`src/rtl/reg_file.sv`:
```
// ============================================================================
//  Module   : reg_file
//  Brief    : 32 x 64-bit RISC-V integer register file, 2 comb. read ports,
//             1 sync. write port with built-in ALU/load write-back mux.
//             Optional macro REGFILE_BYPASS_EN adds same-cycle write-through.
//  Revision : 1.0 - initial release
// ============================================================================
`default_nettype none

module reg_file #(
    parameter int DATA_WIDTH = 64,
    parameter int ADDR_WIDTH = 5
) (
    input  logic                  i_Clock,
    input  logic                  i_Reset,
    input  logic [ADDR_WIDTH-1:0] i_ReadReg1,
    input  logic [ADDR_WIDTH-1:0] i_ReadReg2,
    input  logic [ADDR_WIDTH-1:0] i_WriteReg,
    input  logic                  i_MemToReg,
    input  logic                  i_RegWrite,
    input  logic [DATA_WIDTH-1:0] i_ALUresult,
    input  logic [DATA_WIDTH-1:0] i_ReadData,
    output logic [DATA_WIDTH-1:0] o_Data1,
    output logic [DATA_WIDTH-1:0] o_Data2
);

    localparam int C_NREGS = 1 << ADDR_WIDTH;

    // x0 is hard-wired to zero, so storage starts at x1.
    logic [DATA_WIDTH-1:0] regs_q [1:C_NREGS-1];
    logic [DATA_WIDTH-1:0] regs_d [1:C_NREGS-1];
    logic [DATA_WIDTH-1:0] w_wdata;
    logic                  w_wr_en;

    assign w_wdata = i_MemToReg ? i_ReadData : i_ALUresult;
    assign w_wr_en = i_RegWrite && (i_WriteReg != '0);

    always_comb begin
        regs_d = regs_q;
        if (w_wr_en) begin
            regs_d[i_WriteReg] = w_wdata;
        end
    end

    always_ff @(posedge i_Clock) begin
        if (i_Reset) begin
            for (int i = 1; i < C_NREGS; i++) begin
                regs_q[i] <= '0;
            end
        end else begin
            regs_q <= regs_d;
        end
    end

    always_comb begin
        o_Data1 = '0;
        o_Data2 = '0;
        if (i_ReadReg1 != '0) begin
            o_Data1 = regs_q[i_ReadReg1];
        end
        if (i_ReadReg2 != '0) begin
            o_Data2 = regs_q[i_ReadReg2];
        end
`ifdef REGFILE_BYPASS_EN
        // Write-through: forward the value being written this cycle.
        if (w_wr_en && !i_Reset && (i_ReadReg1 == i_WriteReg)) begin
            o_Data1 = w_wdata;
        end
        if (w_wr_en && !i_Reset && (i_ReadReg2 == i_WriteReg)) begin
            o_Data2 = w_wdata;
        end
`endif
    end

endmodule

`default_nettype wire

```
`config.mk`:
```
export PLATFORM = ihp-sg13g2
export DESIGN_NAME = reg_file
export DESIGN_NICKNAME = d
export VERILOG_FILES = /design/src/rtl/reg_file.sv
export SDC_FILE = /design/constraint.sdc
export NUM_CORES = 2
export LEC_CHECK = 0
export ABC_CLOCK_PERIOD_IN_PS = 1610
export BUFFER_PORTS_ARGS = -buffer_cell sg13g2_buf_2
export CAP_MARGIN = 20
export CORE_MARGIN = 24
export CORE_UTILIZATION = 47
export CTS_BUF_LIST = sg13g2_buf_2
export CTS_CLUSTER_DIAMETER = 30
export DETAILED_ROUTE_END_ITERATION = 10
export GPL_ROUTABILITY_DRIVEN = 0
export SYNTH_ARGS = -nofsm -noshare
export SYNTH_HDL_FRONTEND = slang
export SYNTH_SLANG_ARGS = --single-unit
```
`constraint.sdc`:
```
create_clock -name i_Clock -period 1.61 [get_ports i_Clock]
set_clock_uncertainty 0.05 [all_clocks]
set_input_delay 0.0805 -clock i_Clock [delete_from_list [all_inputs] [get_ports i_Clock]]
set_output_delay 0.0805 -clock i_Clock [all_outputs]
set_load 0.01 [all_outputs]
```
# --- Word-level counts from Yosys, hierarchy flattened ---
# Cells that the tools add are included.
word_totals:
  reg_bits: 1984
  input_bits: 147
  out_inout_bits: 128
op_classes:
  n_lt_le_gt_ge: 4
  muxes: 12
  bitwise_logic: 3
  n_reduce_logical: 5
ops:
  columns: ["operator", "n"]
  rows:
  - ["1984-bit bitwise mux", 1]
  - ["64-bit binary-select mux with 5-bit select", 2]
  - ["64-bit 2-to-1 mux", 8]
  - ["64-bit demux with 5-bit select", 1]
  - ["6-bit >= comparator, second input constant", 3]
  - ["5-bit NOT with 6-bit output", 3]
  - ["5-bit nonzero test", 3]
  - ["6-bit by 1-bit < comparator with 1-bit output, second input constant", 1]
  - ["1-bit logical AND", 2]

# --- Logic depth before layout (Yosys ltp) ---
logic_depth:
  ltp_word: 6
  ltp_mapped: 11

# --- Worst setup path before layout ---
# No wires, ideal clock.
synth_timing:
  path_type: "input -> output"
  from: "in i_ReadReg2[0]"
  to: "out o_Data2[11]"
  t_arrival_ps: 929
  setup_slack_ps: 550
  stages: 7
  n_path_buf: 3
  path_cell_list: "buf_8 > buf_8 > buf_4 > mux4_1 > mux2_1 > o21ai_1 > nand2_1"
synth_between:
  elab_chain_cells: 5
  elab_cells_between_ends: 6
synth_rtl:
  columns: ["item", "line", "rtl"]
  rows:
  - ["from (decl)", "17", "input logic [ADDR_WIDTH-1:0] i_ReadReg2,"]
  - ["5-bit NOT with 6-bit output (implied by the code)", "62", "o_Data2 = regs_q[i_ReadReg2];"]
  - ["64-bit binary-select mux with 5-bit select", "62", null]
  - ["64-bit 2-to-1 mux (implied by the code) (2 in series)", "62", null]
  - ["64-bit 2-to-1 mux (*)", "61", "if (i_ReadReg2 != '0) begin"]
  - ["to (decl)", "24", "output logic [DATA_WIDTH-1:0] o_Data2"]
# Every way passes the cells marked *; elsewhere a longest branch is shown, timed or not. The select of a mux whose other input is x is not followed.

# --- Final worst setup path ---
layout_timing:
  from: "in i_MemToReg"
  to: "reg regs_q[5] (netlist bit)"
layout_between:
  elab_chain_cells: 2
layout_rtl:
  columns: ["item", "line", "rtl"]
  rows:
  - ["from (decl)", "19", "input logic i_MemToReg,"]
  - ["64-bit 2-to-1 mux", "35", "assign w_wdata = i_MemToReg ? i_ReadData : i_ALUresult;"]
  - ["1984-bit bitwise mux", "41", "regs_d[i_WriteReg] = w_wdata;"]
  - ["to (signal assigned)", "51", "regs_q <= regs_d;"]
  - ["to (decl)", "30", "logic [DATA_WIDTH-1:0] regs_q [1:C_NREGS-1];"]
# No other way between the ends.
# A chain may end at the register's enable or synchronous reset.

==> impl_metrics.toml <==
[setup_path]
startpoint = "i_MemToReg"
path_delay_family = "buffers and inverters"
path_class = "primary input to flop"
cpMaxStageDelayCell = "dlygate4sd3_1"
r2r_end = "regs_q[60]$_SDFFE_PP0P_"
path_max_fanout = 8
cpMostUsedCell = "dlygate4sd3_1"
r2r_cells = 4
arrival_ns = 3.24
reg2reg_slack_ns = 0.70
timing.rr.start = "regs_q[60]$_SDFFE_PP0P_"
crit_required_ns = 2.45
crit_buf_inv = 10
start_kind = "primary input"
cp_slowest_stage_delay_ns = 0.80
endpoint_kind = "flop"
cp_cell_sequence = "buf_2, buf_16, buf_4, dlygate4sd3_1, buf_16, buf_1, nor2b_1, a21oi_1, dlygate4sd3_1, buf_4, dlygate4sd3_1, nand2_1, dlygate4sd3_1, o21ai_1, nor2_1"

[global_routing]
grt_pass1_vias = 105000
grt_overflow = 0
metal4_usage_pct = 0.527
grt.total_usage_pct = 14.4
grt_use_metal3_pct = 24.9
grt_pass1_wl_microns = 920000
antenna_found_initial = 16
grt_max_degree = 17
grt.busiest_layer = "Metal2"
grtUsagemetal2_pct = 32.7

[timing]
setup_violations = 550
worst_slack_ns = -0.795
rsz0062_at_grt = "yes"
min_period_ns = 2.40
fmax_mhz = 416
drv_fanout = 9
final_max_slew_viol_count = 0
timing.final.crit_share_pct = 149
hold_violations = 0
tightest_slew_ns = 0.662
slew_headroom_pct = 73.6

[cts]
cts_max_path_buffers = 4
clock-root-buffer = "buf_2"
clk_latency_ns = 1.03
h-tree-depth = 7
cts_buffers = 748
cts.sinks = 1984
cts_tree = "built"
clk_pin_slew_ns = 0.05

[detailed_routing]
post_drt_wl_per_cell_microns = 38.9
drt_iter0_drc = 7873
vias = 106000
ant_nets = 0
firstDrtPassIters = 5
drc = 0
routed_wl_microns = 661000
viasPerCell = 6.27

[floorplanning]
fp-row-count = 186
top_level_ports = 275
die_y_microns = 754
die_area_sq_um = 569000
start_util_pct = 47.2
core_sq_um = 496000
num_tap_cells = 0
die_w_microns = 754

[logic_synthesis]
yosys-top-cells-area = "dfrbpq_1 (41%), mux4_1 (14%), nor2_1 (9.3%), buf_8 (5.2%), nor3_2 (4.8%)"
syn_area_per_cell_sq_um = 19.7
synth_top_area_share_pct = 41.5
yosys_warnings = 1
synth.most_common_cell = "nor2_1"
synth_common_cells = "nor2_1 (3007), dfrbpq_1 (1984), o21ai_1 (971)"
synth_top_flop_cell = "dfrbpq_1"
synth_cell_types = 36
yosys_register_bits = 1984
netlist.top_cell.by_area = "dfrbpq_1"
synth_seq_area_share_pct = 41.5
synth_area_sq_um = 234000
synth_cells = 11900

[min_path]
whs_path_depth = 9
whs_endpoint = "regs_q[962]$_SDFFE_PP0P_"
hold_start = "i_WriteReg[3]"
hold_path_class = "primary input to flop"

[placed_design]
dpl_worst_slack_ns = -0.529
postPlaceCellArea_sq_um = 255000
port_buffers = 274
dp_hpwl_microns = 512000

[finish]
area_growth_pct = 17.4
regMostFlops = "regs_q"
final_nets = 16700
design_area_sq_um = 275000
drive_gt1_share_pct = 27.6
largest_reg_flops = 1984
top_regs = "regs_q x1984"
n_fill_cell = 26700

[power]
ir_drop_uv = 10300
p_per_area_nw_per_um2 = 385
p_leak_uw = 15.5

[flow_run]
maxCapViolations = 0

[run_status]
violations = "max-fanout violations, negative setup slack"
status = "complete, but fails checks"
## logic make-up after synthesis
| group | after synthesis | share of synthesized area (%) |
|---|---|---|
| buffers and inverters | 1425 | 12.5 |
| AOI/OAI and AO/OA | 1675 | 7.16 |
| muxes | 1372 | 18.1 |
| DFF | 1984 | 41.5 |
| other | 1 | 0.00310 |
| and+or+nand+nor | 5430 | 20.7 |
## timing repair
action / in CTS / in global routing
setup buffers: 130 / 54
setup endpoints to repair: 128 / 493
endpoints found under the hold margin: 1984 / 1475
hold buffers: 361 / 20
gates resized for setup: 567 / 229
gates cloned: 0 / 0
pin swaps: 204 / 148
## tightest hold or removal path: cells and delay by family
family | cells | cell delay, ns
buf+inv | 5 | 0.88
simple gates | 4 | 0.25
## report_power, final
group	internal (uW)	switching [uW]
Clock	10700	15800
Combinational	6070	6070
Sequential	67100	328
Total	83800	22200
## layout make-up
cell class                 count  area (sq um)  area share (%)
sequential                  1984         98100            35.7
multi-input combinational   8477        108000            39.4
clock buffer                 777          7050            2.56
timing repair buffer        3326         44200            16.0
inverter                      22           129          0.0468
clock inverter               408          2880            1.05
tie                         1984         14400            5.23
antenna                        2          10.9         0.00396
## stage by stage
stage	total power [uW]	hold WS (ns)	util (%)	TNS (ns)	cells
after global routing	108000	0.00478	55.5	-214.01	17000
after floorplan	76200	0.243	-	0	13900
after global placement	79500	0.255	51.5	-7.13	15300
final	106000	0.161	55.5	-180.36	17000
after detailed placement	79600	0.259	51.5	-14.54	15300
after CTS	105000	0.0134	55.2	-191.05	16900
## worst max-delay path by stage
stage | end | depth (start not counted)
after floorplan | o_Data2[11] | 7
after global placement | o_Data2[52] | 10
after detailed placement | o_Data2[4] | 13
after CTS | o_Data1[62] | 6
after global routing | o_Data2[52] | 6
final | regs_q[5]$_SDFFE_PP0P_ | 15
## routing by layer
layer	routed length [microns]	vias to the layer above
Metal4	34600	101
Metal2	313000	50800
Metal3	312000	4004
Metal5	1210	-
Metal1	-	51500
## cell usage in the layout, fill, tap and decap left out, types with 370 or more instances in the layout
master and n:
mux2_1 493, buf_1 1228, dlygate4sd3_1 370, dfrbpq_1 1470, nor3_2 708, nor2_1 2981
nand2_2 375, dfrbpq_2 514, nand2_1 634, o21ai_1 971, buf_8 635, buf_2 1515
mux4_1 875, tiehi 1984
No activity file was read; power rests on OpenSTA's default activity.
